## src/rtl/tweet_pkg.sv

```systemverilog
// tweet_pkg: shared constants, entry layout and state encoding for the tweet RAM controller
package tweet_pkg;
  localparam int DEPTH = 256;
  localparam int LIMIT = 160;
  localparam logic [7:0] BS_CODE = 8'h08;
  localparam int VALID_BIT = 15;
  localparam int CHAR_LSB = 0;
  localparam int CHAR_W = 8;
  localparam logic [2:0] S_CLEAR = 3'd0;
  localparam logic [2:0] S_IDLE = 3'd1;
  localparam logic [2:0] S_WRITE = 3'd2;
  localparam logic [2:0] S_PLAY_RD = 3'd3;
  localparam logic [2:0] S_PLAY_WAIT = 3'd4;
  localparam logic [2:0] S_PLAY_OUT = 3'd5;
endpackage

```

## src/rtl/tweet_ram_ctrl.sv

```systemverilog
// tweet_ram_ctrl: arbitrates the single-port tweet RAM between char writer, playback reader and clear sweep
module tweet_ram_ctrl import tweet_pkg::*; #(
  parameter int DEPTH = tweet_pkg::DEPTH,
  parameter int LIMIT = tweet_pkg::LIMIT,
  parameter logic [7:0] BS_CODE = tweet_pkg::BS_CODE
) (
  input logic sysclk,
  input logic reset,
  input logic rx_valid,
  output logic rx_ready,
  input logic [7:0] rx_data,
  input logic play_start,
  input logic clr_req,
  output logic tx_valid,
  input logic tx_ready,
  output logic [7:0] tx_data,
  output logic play_done,
  output logic overflow,
  output logic busy,
  output logic full,
  output logic [7:0] count,
  output logic [$clog2(DEPTH)-1:0] ram_addr,
  output logic ram_we,
  output logic [15:0] ram_wdata,
  input logic [15:0] ram_rdata
);
  localparam int AW = $clog2(DEPTH);
  localparam logic [7:0] LIM = 8'(LIMIT);
  logic [2:0] st;
  logic [AW-1:0] idx;
  logic [7:0] rd_ptr;
  logic accept;
  logic unused_bits;
  assign accept = st == S_IDLE && rx_valid && rx_ready;
  assign unused_bits = ^ram_rdata[14:8];
  always_ff @(posedge sysclk or posedge reset)
    if (reset) begin
      st <= S_CLEAR;
      idx <= '0;
      rd_ptr <= '0;
      ram_we <= 1'b0;
      ram_addr <= '0;
      ram_wdata <= '0;
      rx_ready <= 1'b0;
      tx_valid <= 1'b0;
      tx_data <= '0;
      play_done <= 1'b0;
      overflow <= 1'b0;
      busy <= 1'b1;
      full <= 1'b0;
      count <= '0;
    end else begin
      play_done <= 1'b0;
      overflow <= 1'b0;
      ram_we <= 1'b0;
      if (clr_req && st != S_CLEAR) begin
        st <= S_CLEAR;
        idx <= '0;
        tx_valid <= 1'b0;
        rx_ready <= 1'b0;
        busy <= 1'b1;
      end else case (st)
        S_CLEAR: begin
          ram_we <= 1'b1;
          ram_addr <= idx;
          ram_wdata <= '0;
          idx <= idx + 1'b1;
          count <= '0;
          full <= 1'b0;
          if (idx == AW'(DEPTH - 1)) begin
            st <= S_IDLE;
            rx_ready <= 1'b1;
            busy <= 1'b0;
          end
        end
        S_IDLE: begin
          rx_ready <= !accept;
          if (accept) begin
            if (rx_data == BS_CODE) begin
              if (count != 8'd0) begin
                st <= S_WRITE;
                busy <= 1'b1;
                ram_we <= 1'b1;
                ram_addr <= AW'(count - 8'd1);
                ram_wdata <= '0;
                count <= count - 8'd1;
                full <= 1'b0;
              end
            end else if (count == LIM) overflow <= 1'b1;
            else begin
              st <= S_WRITE;
              busy <= 1'b1;
              ram_we <= 1'b1;
              ram_addr <= AW'(count);
              ram_wdata <= {1'b1, 7'b0, rx_data};
              count <= count + 8'd1;
              full <= count + 8'd1 == LIM;
            end
          end else if (play_start) begin
            if (count == 8'd0) play_done <= 1'b1;
            else begin
              st <= S_PLAY_RD;
              busy <= 1'b1;
              rx_ready <= 1'b0;
              rd_ptr <= '0;
              ram_addr <= '0;
            end
          end
        end
        S_WRITE: begin
          st <= S_IDLE;
          rx_ready <= 1'b1;
          busy <= 1'b0;
        end
        S_PLAY_RD: st <= S_PLAY_WAIT;
        S_PLAY_WAIT:
          if (!ram_rdata[VALID_BIT]) begin
            play_done <= 1'b1;
            st <= S_IDLE;
            rx_ready <= 1'b1;
            busy <= 1'b0;
          end else begin
            tx_data <= ram_rdata[CHAR_LSB +: CHAR_W];
            tx_valid <= 1'b1;
            st <= S_PLAY_OUT;
          end
        S_PLAY_OUT:
          if (tx_ready) begin
            tx_valid <= 1'b0;
            rd_ptr <= rd_ptr + 8'd1;
            if (rd_ptr + 8'd1 == count) begin
              play_done <= 1'b1;
              st <= S_IDLE;
              rx_ready <= 1'b1;
              busy <= 1'b0;
            end else begin
              st <= S_PLAY_RD;
              ram_addr <= AW'(rd_ptr + 8'd1);
            end
          end
        default: begin
          st <= S_CLEAR;
          idx <= '0;
        end
      endcase
    end
endmodule

```

## config.mk

```make
export PLATFORM = asap7
export DESIGN_NAME = tweet_ram_ctrl
export DESIGN_NICKNAME = d
export VERILOG_FILES = /design/src/rtl/tweet_pkg.sv /design/src/rtl/tweet_ram_ctrl.sv
export SDC_FILE = /design/constraint.sdc
export NUM_CORES = 1
export LEC_CHECK = 0
export BUFFER_PORTS_ARGS = -buffer_cell BUFx2_ASAP7_75t_R
export CAP_MARGIN = 15
export CORE_AREA = 1.2 1.2 12.3 12.5
export CORNER = WC
export CTS_BUF_LIST = BUFx8_ASAP7_75t_R
export DETAILED_ROUTE_END_ITERATION = 10
export DIE_AREA = 0 0 13.5 13.7
export PLACE_DENSITY_LB_ADDON = 0.05
export SYNTH_ARGS = -nofsm -noshare
export SYNTH_HDL_FRONTEND = slang
export SYNTH_SLANG_ARGS = --single-unit
```

## constraint.sdc

```tcl
# times in ps, capacitances in fF
create_clock -name sysclk -period 831 [get_ports sysclk]
set_clock_uncertainty 20 [all_clocks]
set_input_delay 41.55 -clock sysclk [delete_from_list [all_inputs] [get_ports sysclk]]
set_output_delay 41.55 -clock sysclk [all_outputs]
set_load 2 [all_outputs]
```

=== After elaboration in Yosys (flattened, before gate mapping) ===
Cells that the tools add are included.

* Bits in registers: 66
* Output and inout port bits: 47

* $add $sub $neg: 4
* Equality and inequality tests: 32
* Multiplexer cells: 84
* Bitwise gates (word level): 1
* Reductions and logical operators: 22

{| class="wikitable"
|+ Operator list
! kind !! count
|-
| $mux W8 || 14
|-
| $mux W16 || 4
|-
| $pmux W8 S2 || 3
|-
| $mux W1 || 43
|-
| $pmux W16 S2 || 1
|-
| $mux W3 || 10
|-
| $add A8 B1 Y8 const B || 3
|-
| $eq A8 B8 Y1 const B || 3
|-
| $ne A3 B3 Y1 const B || 8
|-
| $pmux W8 S3 || 1
|-
| $pmux W3 S6 || 1
|-
| $ne A2 B2 Y1 const B || 6
|-
| $reduce_and A6 Y1 || 2
|-
| $pmux W1 S5 || 2
|-
| $reduce_and A5 Y1 || 2
|-
| $reduce_and A9 Y1 || 1
|-
| $reduce_bool A3 Y1 || 3
|-
| $eq A8 B4 Y1 const B || 1
|-
| $eq A8 B8 Y1 || 1
|-
| $logic_not A8 Y1 || 1
|-
| $ne A4 B3 Y1 const B || 2
|-
| $ne A4 B4 Y1 const B || 2
|-
| $reduce_and A8 Y1 || 1
|-
| $reduce_bool A8 Y1 || 1
|-
| 19 further kinds || 27
|}

=== Logic depth before layout (Yosys ltp) ===
Gate-level depths: netlist of the first run.

* Word-level depth: 9
* Depth in mapped cells: 10
* Gate-level depth less buffers: 7

=== Worst setup path after synthesis of the first run ===
No wires, ideal clock.

* Path type: register -> register
* Start point: register rd_ptr[2]
* End point: register ram_addr[6]
* Arrival time: 581.8 ps
* Path slack: 218.3 ps
* Stages on the path, launching flop included: 11
* Buffers on the path: 4
* Cells stage by stage: DFFASRHQNx1 > BUFx6f > OR5x1 > BUFx6f > OR3x1 > AO22x1 > OR5x1 > BUFx6f > OR4x1 > OA211x2 > BUFx3

* Word-level cells in the longest chain between the ends: 4
* Elaborated cells on any way between the ends: 7

{| class="wikitable"
|+ RTL lines
! what !! line !! source
|-
| from (decl) || tweet_ram_ctrl.sv:31 || <nowiki>logic [7:0] rd_ptr;</nowiki>
|-
| from (signal assigned) || tweet_ram_ctrl.sv:130 || <nowiki>rd_ptr <= rd_ptr + 8'd1;</nowiki>
|-
| $add A8 B1 Y8 * || tweet_ram_ctrl.sv:131, tweet_ram_ctrl.sv:138 ||
|-
| $eq A8 B8 Y1 / $mux W8 (equally long branches) || tweet_ram_ctrl.sv:131 || <nowiki>if (rd_ptr + 8'd1 == count) begin</nowiki>
|-
| $ne A2 B2 Y1 (no source line) / $mux W8 (equally long branches) || n/a ||
|-
| $reduce_and A8 Y1 (no source line) / $pmux W8 S3 (equally long branches) || n/a ||
|-
| to (signal assigned) || tweet_ram_ctrl.sv:84 || <nowiki>ram_addr <= AW'(count - 8'd1);</nowiki>
|-
| to (signal assigned) || tweet_ram_ctrl.sv:94 || <nowiki>ram_addr <= AW'(count);</nowiki>
|-
| to (signal assigned) || tweet_ram_ctrl.sv:138 || <nowiki>ram_addr <= AW'(rd_ptr + 8'd1);</nowiki>
|-
| to (decl) || tweet_ram_ctrl.sv:22 || <nowiki>output logic [$clog2(DEPTH)-1:0] ram_addr,</nowiki>
|}

Mark *: on every way between the ends. The rest lies on a longest branch, timed or not. The select of a mux whose other input is x is not followed.
A chain may end at the register's enable or synchronous reset.

=== Worst setup path in the final report of the first run ===
* Start point: register rd_ptr[1]
* End point: register ram_addr[4]

Same word-level chain as after synthesis.

==> run summary, run 1 <==
CTS Buffer Depth: 2
CP Cell Sequence: OR5x1, OR3x1, AO22x1, OR5x1, NOR3x1, OA211x2
Core Util, Final: 0.5879
CTS tree: built
Required @ worst endpoint: 854 ps
Worst Setup Start Kind: flip-flop
CTS resizes: 0
Seq cells post-synth: 59
WL per Instance: 2.003 um
total track usage: 0.08940
ys async rst share: 1.000
global route overflow: 0
Worst EP arrival: 709 ps
htree depth: 3
DIE AREA: 185.0 sq um
critical-path cell with the highest stage delay: OR5x1
Final min period: 686.0 ps
DR vias/cell: 7.167
f_max: 1.458 GHz
Power Density: 5415 nW/um^2
Final Hold Slack: 1.941 ps
First DRT Iteration DRCs: 122
residual DRC count: 0
DP Cell Count: 644
Yosys warnings: 1
status: complete, no violations
Max-cap violations: 0
# port buffers: 62
Pre-antenna DRT Iters: 5
Worst Path Max Fanout: 13
Core Footprint: 121.9 sq um
Post-synth top flop: DFFASRHQNx1
Worst Tran Pin Value: 246.1 ps
antenna cells: 0
HP Class: primary input to flip-flop
Crit Path Category: flip-flop to flip-flop
Pleak: 752.1 nW
setup TNS: 0 ps
Slew Limit Fails: 0
Initial Util: 0.5096
CP dominant cell by count: OR5x1
Peak supply drop: 2.968 mV
RSZ-0062 raised after global routing: false
Worst slew margin: 0.2310
HPWL after DPL: 989.6 um
clk slew on worst S/H paths: 21 ps
Die H: 13.70 um
crit-path max cell delay: 139 ps
Syn Std Cell Area: 62.14 sq um
Num CTS Buffers: 9
share of post-route cells with drive strength above 1: 0.2929
final hold vios: 0
global-route wire length before repair: 2.168 mm
P&R area growth vs syn: 15.37%
largest net degree at the start of global routing: 32
Clk Latency, worst-skew pair: 74 ps
most common cell in the netlist: INVx1
FP Rows: 41
Post-DRT Antenna Nets: 0
Root Driver: BUFx8
CP endpoint kind: flip-flop
synth unique cells: 37
num ports: 77
share of the synthesized area in the top cell type: 0.3599
final setup vio count: 0
fillers: 670
post-route clock period utilization: 0.8256
top cells by area, synth: DFFASRHQNx1, OAI21x1, BUFx2, OR3x1, OR4x1
vias in the first global route: 4,448
Routed WL: 1.354 mm
total chip power: 388.2 uW
post-synthesis cell count: 480
r2r setup slk: 145 ps
chip width: 13.50 um
total vias in the final route: 4,845
sequential fraction of the synthesis area: 0.3599
Sink Count: 59
cell taking the most area after synthesis: DFFASRHQNx1
Post-synth top cells: INVx1, DFFASRHQNx1, BUFx2
final net count: 620
syn_area_per_cell: 0.1295 sq um
non-filler instance count after layout: 676
GP Congestion: 0.5651
-- power breakdown --
part,total [mW],internal (mW),switching [mW]
Clock,0.0599,0.0359,0.0240
Sequential,0.117,0.0895,0.0270
Combinational,0.212,0.0971,0.114
-- kinds of logic (layout without fill, tap and decap cells) --
group / count (synthesis) / after routing / synth area share
and+or+nand+nor: 154 / 154 / 0.2367
AOI/OAI and AO/OA: 136 / 136 / 0.2586
buffers and inverters: 117 / 167 / 0.1124
DFF: 59 / 59 / 0.3599
xor gates and xnor gates: 12 / 12 / 0.03097
other: 2 / 66 / 0.001408
-- routing by layer --
| metal | vias up | wire, um | GRT usage |
|---|---|---|---|
| M2 | 2689 | 509 | 0.2038 |
| M3 | 279 | 666 | 0.1773 |
| M5 | 0 | 49 | 0.02989 |
| M7 | - | 0 | 0 |
| M4 | 57 | 128 | 0.02652 |
| M6 | 0 | 0 | 0 |
| M1 | 1820 | - | - |
-- worst paths after layout --
path                                  startpoint  depth (start not counted)                 endpoint
setup / recovery           rd_ptr[1]$_DFFE_PP0P_                          6  ram_addr[4]$_DFFE_PP0P_
hold / removal                          tx_ready                          3     tx_valid$_DFFE_PP0P_
setup reg to reg           rd_ptr[1]$_DFFE_PP0P_                          6  ram_addr[4]$_DFFE_PP0P_
hold reg to reg             tx_valid$_DFFE_PP0P_                          1     tx_valid$_DFFE_PP0P_
max in group asynchronous                  reset                          4     count[5]$_DFFE_PP0P_
min in group asynchronous                  reset                          3   tx_data[7]$_DFFE_PP0P_
-- critical path: cells and delay by family (launching register included) --
kind | cells | cell delay (ps)
and+or+nand+nor | 4 | 393
DFF | 1 | 137
AOI/OAI and AO/OA | 2 | 101
-- what timing repair did --
item	in CTS	in global routing
setup buffers	0	0
hold buffers	17	0
endpoints found under the hold margin	45	0
-- final cells by class --
| class | count | area, sq um | area share |
|---|---|---|---|
| multi-input combinational | 302 | 32.70 | 0.4562 |
| sequential | 59 | 22.37 | 0.3120 |
| timing repair buffer | 86 | 6.269 | 0.08745 |
| inverter | 66 | 2.931 | 0.04088 |
| tie | 66 | 2.887 | 0.04027 |
| tap | 82 | 2.391 | 0.03335 |
| clock buffer | 11 | 1.925 | 0.02685 |
| clock inverter | 4 | 0.2187 | 0.003051 |
-- per-stage QoR --
step	cell area (sq um)	setup slack, ps
6_report	71.69	145.0
5_1_grt	71.69	127.7
4_1_cts	71.69	147.8
3_5_place_dp	68.31	150.1
3_3_place_gp	68.31	156.1
2_1_floorplan	64.94	218.3
-- placed cells by master (no fill, tap or decap), types with 6 or more instances in the layout --
| cell type | synthesis | final |
|---|---|---|
| BUFx2 | 42 | 86 |
| INVx1 | 65 | 66 |
| DFFASRHQNx1 | 59 | 59 |
| TIEHIx1 | 1 | 59 |
| OR3x1 | 35 | 35 |
| OAI21x1 | 29 | 29 |
| OR4x1 | 28 | 28 |
| NAND2x1 | 25 | 25 |
| OA21x2 | 22 | 22 |
| AO21x1 | 21 | 21 |
| AND3x1 | 18 | 18 |
| AND2x2 | 13 | 13 |
| AOI21x1 | 13 | 13 |
| OA211x2 | 13 | 13 |
| NOR2x1 | 12 | 12 |
| AO22x1 | 11 | 11 |
| BUFx8 | 0 | 11 |
| XNOR2x2 | 9 | 9 |
| OAI22x1 | 8 | 8 |
| TIELOx1 | 1 | 7 |
| OR2x2 | 6 | 6 |
| AO32x1 | 6 | 6 |
-- flip-flops by register name (all words and copies together) (netlist names) --
register / cells
idx: 8
play_done: 1
ram_addr: 8
ram_we: 1
busy: 1
count: 8
st: 3
rd_ptr: 8
overflow: 1
tx_valid: 1
rx_ready: 1
tx_data: 8
full: 1
ram_wdata: 9
Note: power is estimated with default switching activity, not from simulation.
==> run 2, diff against run 1 <==
- ABC_AREA: default -> 1
- CORE_AREA: 1.2 1.2 12.3 12.5 -> 1.2 1.2 12.1 12.3
- DIE_AREA: 0 0 13.5 13.7 -> 0 0 13.3 13.5
- clock period: 831 -> 630 ps (I/O delays scaled with it)
==> run summary, run 2 <==
Worst slew margin: 0.4286
final net count: 661
Post-DRT Antenna Nets: 0
crit-path max cell delay: 108 ps
most common cell in the netlist: INVx1
non-filler instance count after layout: 716
DR vias/cell: 6.159
area taken by multi-input logic gates: 31.42 sq um
First DRT Iteration DRCs: 77
Post-synth top cells: INVx1, DFFASRHQNx1, NAND2x1
Slew Limit Fails: 0
Required @ worst endpoint: 652 ps
ys async rst share: 1.000
f_max: 1.693 GHz
chip width: 13.30 um
WL M3: 585 um
setup TNS: 0 ps
post-synthesis cell count: 480
num ports: 77
Worst Path Max Fanout: 7
CTS tree: built
fillers: 666
DIE AREA: 179.6 sq um
clk slew on worst S/H paths: 21 ps
Syn Std Cell Area: 60.30 sq um
CP Cell Sequence: NOR2x2, NAND2x2, INVx5, NAND2x2, AND3x1, NOR2x1, NAND2x2, NOR3x2, NAND2x2, BUFx2, NAND3x1, NAND2x1
Pleak: 815.1 nW
Sw Pwr: 161.5 uW
M2 WL: 471 um
Yosys warnings: 1
critical-path cell with the highest stage delay: DFFASRHQNx1
total track usage: 0.08135
share of post-route cells with drive strength above 1: 0.2752
total vias in the final route: 4,410
Die H: 13.50 um
residual DRC count: 0
M4 wire len: 70 um
Worst Slack Setup Final: 39.38 ps
global route overflow: 0
most frequent cells in the layout: BUFx2, INVx1, DFFASRHQNx1, TIEHIx1, NAND2x1
antenna cells: 0
Max-cap violations: 0
Post-synth top flop: DFFASRHQNx1
vias in the first global route: 4,038
RSZ-0062 raised after global routing: false
WL per Instance: 1.641 um
post-route clock period utilization: 0.9375
Gate power share: 0.526
Biggest register: ram_wdata
final hold vios: 0
sequential fraction of the synthesis area: 0.3709
Worst EP arrival: 613 ps
Pre-antenna DRT Iters: 3
GP Congestion: 0.5698
Pint: 208.5 uW
status: complete, no violations
flip-flop and latch area: 22.37 sq um
Num CTS Buffers: 9
Peak supply drop: 2.510 mV
CP dominant cell by count: NAND2x2
post-route cell area: 73.19 sq um
synth unique cells: 29
cell taking the most area after synthesis: DFFASRHQNx1
pre-CTS WS: 22.12 ps
top cells by area, synth: DFFASRHQNx1, NAND2x1, AO21x1, INVx1, NOR2x1
share of the synthesized area in the top cell type: 0.3709
Worst Setup Start Kind: flip-flop
HPWL after DPL: 934.1 um
global-route wire length before repair: 1.894 mm
Reg power frac: 0.255
Sink Count: 59
P&R area growth vs syn: 21.37%
max reg flops: 9
commonest non-fill, non-tap cell in the layout: BUFx2
FP Rows: 40
Final min period: 590.6 ps
Routed WL: 1.175 mm
Power Density: 5066 nW/um^2
Core Footprint: 117.2 sq um
# port buffers: 62
Clock Power Share: 0.219
CP endpoint kind: flip-flop
Worst Tran Pin Value: 182.8 ps
Seq cells post-synth: 59
Crit Path Category: flip-flop to flip-flop
DP Cell Count: 673
Clk Latency, worst-skew pair: 74 ps
syn_area_per_cell: 0.1256 sq um
largest net degree at the start of global routing: 41
DP Area: 68.96 sq um
Initial Util: 0.5144
htree depth: 3
final setup vio count: 0
HP Class: primary input to flip-flop
Root Driver: BUFx8
sw frac: 0.4355
CTS Buffer Depth: 2
[run 2: area by class of cell]
type	instances	area share
multi-input cells	297	0.4293
clock buffers	11	0.02629
inverters	90	0.05518
well taps	80	0.03187
flip-flops and latches	59	0.3056
repair buffers	108	0.1078
clock inverters	5	0.004582
tie cells	66	0.03944
[run 2: power by group through the flow]
stage	logic (mW)	clock network [mW]	registers (mW)
final	0.195	0.0813	0.0944
after global routing	0.207	0.0859	0.0954
after CTS	0.196	0.0827	0.0946
after detailed placement	0.194	0	0.0959
after global placement	0.193	0	0.0956
after floorplan	0.163	0	0.0950
[run 2: worst max-delay path: cells and delay by family (launching register included)]
family,cells,cell delay [ps]
and+or+nand+nor,10,340
DFF,1,108
buffers and inverters,2,88
[run 2: timing repair]
action                                  CTS  global route
resized for setup                         0             0
setup buffers                             0             1
hold buffers                             25             1
hold endpoints to repair                 55             1
endpoints found under the setup margin    0             5
[run 2: path summary, 6_finish.rpt]
| path | to | cells after the start | startpoint | slack (ps) |
|---|---|---|---|---|
| worst max-delay path | ram_addr[4]$_DFFE_PP0P_ | 12 | rd_ptr[1]$_DFFE_PP0P_ | 39 |
| worst min-delay path | play_done$_DFF_PP0_ | 4 | ram_rdata[15] | 5 |
| worst max register to register | ram_addr[4]$_DFFE_PP0P_ | 12 | rd_ptr[1]$_DFFE_PP0P_ | 39 |
| worst min register to register | rd_ptr[3]$_DFFE_PP0P_ | 1 | rd_ptr[3]$_DFFE_PP0P_ | 71 |
| max in group asynchronous | rd_ptr[4]$_DFFE_PP0P_ | 4 | reset | 422 |
| min in group asynchronous | tx_data[3]$_DFFE_PP0P_ | 3 | reset | 8 |
[run 2: logic make-up after synthesis]
logic type | share of synthesized area
AO/OA/AOI/OAI | 0.2130
other | 0.001451
flip-flops | 0.3709
AND/OR/NAND/NOR | 0.2761
XOR/XNOR | 0.03191
buffers and inverters | 0.1066
[run 2: metal layers]
metal  part of all wire  vias to the layer above  GRT usage
M6                    0                        0          0
M5                0.041                        0    0.02833
M7                    0                        -          0
M2                 0.40                     2411     0.1861
M3                 0.50                      182     0.1627
M4                0.060                       53    0.02100
M1                    -                     1764          -
[run 2: stage by stage]
step	utilization	hold slack, ps	total power [mW]
2_1_floorplan	-	23.18	0.2585
3_3_place_gp	0.5883	50.93	0.2883
3_5_place_dp	0.5883	51.53	0.2896
4_1_cts	0.6231	0.1111	0.3737
5_1_grt	0.6244	2.980	0.3880
6_report	0.6244	5.017	0.3708
==> run 3, diff against run 2 <==
- clock period: 630 -> 730 ps (I/O delays scaled with it)
==> run summary, run 3 (synthesis results as in run 2) <==
sw frac: 0.4439
residual DRC count: 0
Pre-antenna DRT Iters: 2
Pleak: 786.4 nW
total track usage: 0.08074
crit path launch: st[0]$_DFFE_PP0P_
DR vias/cell: 6.165
Reg-to-Reg Start: st[0]$_DFFE_PP0P_
r2r setup slk: 112 ps
Max-cap violations: 0
P&R area growth vs syn: 18.71%
FP Rows: 40
Pint: 172.9 uW
Crit Path Category: flip-flop to flip-flop
FF-to-FF End: ram_addr[0]$_DFFE_PP0P_
CP dominant cell by count: INVx1
Worst Tran Pin Value: 258.2 ps
Reg power frac: 0.263
CP endpoint kind: flip-flop
# port buffers: 62
WP depth: 11
largest net degree at the start of global routing: 41
CTS Buffer Depth: 2
most frequent cells in the layout: INVx1, BUFx2, DFFASRHQNx1, TIEHIx1, NAND2x1
Clock Power Share: 0.214
Worst EP arrival: 640 ps
Worst slew margin: 0.1932
worst path buffer plus inverter count: 3
Root Driver: BUFx8
final setup vio count: 0
HP Class: primary input to flip-flop
num ports: 77
critical-path cell with the highest stage delay: DFFASRHQNx1
Post-DRT Antenna Nets: 0
Final min period: 618.4 ps
Initial Util: 0.5144
Gate power share: 0.523
crit-path max cell delay: 123 ps
global-route wire length before repair: 1.888 mm
Die H: 13.50 um
antenna cells: 0
WL M3: 564 um
final hold vios: 0
Core Footprint: 117.2 sq um
RSZ-0062 raised after global routing: false
CP endpoint: ram_addr[0]$_DFFE_PP0P_
Sw Pwr: 138.6 uW
M4 wire len: 66 um
setup TNS: 0 ps
f_max: 1.617 GHz
Worst Path Max Fanout: 9
Worst Setup Start Kind: flip-flop
M2 WL: 481 um
max reg flops: 9
Clk Latency, worst-skew pair: 74 ps
clk slew on worst S/H paths: 21 ps
GP Congestion: 0.5455
CP Cell Sequence: INVx1, AND3x1, INVx1, AO21x1, INVx1, OAI21x1, OAI21x1, NOR2x2, NAND2x2, NAND2x1, NAND2x1
DIE AREA: 179.6 sq um
Biggest register: ram_wdata
final net count: 641
status: complete, no violations
Num CTS Buffers: 9
reg2reg path depth: 11
total vias in the final route: 4,291
post-route clock period utilization: 0.8471
Top delay family on crit path: simple AND/OR/NAND/NOR gates
First DRT Iteration DRCs: 53
chip width: 13.30 um
postcts setup bufs: 0
CTS tree: built
WL per Instance: 1.665 um
Required @ worst endpoint: 751 ps
Sink Count: 59
HPWL after DPL: 912.6 um
vias in the first global route: 4,048
share of post-route cells with drive strength above 1: 0.2516
htree depth: 3
Peak supply drop: 2.241 mV
Routed WL: 1.159 mm
Power Density: 4362 nW/um^2
Slew Limit Fails: 0
global route overflow: 0
total chip power: 312.3 uW
[run 3: how the worst min path moves through the flow]
stage                from                       end  slack (ps)  depth (start not counted)
6_report       rx_data[6]  ram_wdata[6]$_DFFE_PP0P_           3                          3
5_1_grt        rx_data[6]  ram_wdata[6]$_DFFE_PP0P_         0.9                          3
4_1_cts        rx_data[6]  ram_wdata[6]$_DFFE_PP0P_           1                          3
3_5_place_dp   rx_data[2]  ram_wdata[2]$_DFFE_PP0P_          57                          2
3_3_place_gp   rx_data[2]  ram_wdata[2]$_DFFE_PP0P_          56                          2
2_1_floorplan  rx_data[0]  ram_wdata[0]$_DFFE_PP0P_          28                          1
[run 3: power groups by stage]
stage / combinational [mW] / clock [mW] / sequential [mW]
after floorplan: 0.141 / 0 / 0.0820
after global placement: 0.162 / 0 / 0.0830
after detailed placement: 0.163 / 0 / 0.0832
after CTS: 0.165 / 0.0680 / 0.0821
after global routing: 0.173 / 0.0701 / 0.0829
final: 0.163 / 0.0668 / 0.0821
[run 3: metal layers]
metal | GRT usage | up-vias | share of wire
M7 | 0 | - | 0
M6 | 0 | 0 | 0
M5 | 0.02787 | 0 | 0.040
M4 | 0.01837 | 51 | 0.057
M3 | 0.1628 | 201 | 0.49
M2 | 0.1855 | 2314 | 0.42
M1 | - | 1725 | -
[run 3: repair_timing]
item / in CTS / in global routing
gates resized for setup: 0 / 0
hold buffers: 18 / 0
hold endpoints to repair: 55 / 0
[run 3: final cells by class]
cell class              instances  area (sq um)
fillers                       695         45.64
multi-input cells             297         31.42
flip-flops and latches         59         22.37
repair buffers                 88         6.415
inverters                      90         4.039
tie cells                      66         2.887
well taps                      80         2.333
clock buffers                  10         1.750
clock inverters                 6        0.3791
[run 3: worst min-delay path, delay by kind of cell]
kind / cells / cell delay (ps)
buffers and inverters: 2 / 51
AO/OA/AOI/OAI: 1 / 31
[run 3: metrics by stage]
step | std cells | instance area (sq um) | util | setup slack (ps) | hold WS, ps
floorplan | 544 | 63.10 | - | 142.9 | 28.18
global placement | 662 | 68.15 | 0.5813 | 121.7 | 55.97
detailed placement | 662 | 68.15 | 0.5813 | 115.9 | 57.00
CTS | 696 | 71.59 | 0.6107 | 111.6 | 1.279
global route | 696 | 71.59 | 0.6107 | 83.41 | 0.8867
finish | 696 | 71.59 | 0.6107 | 111.6 | 3.022
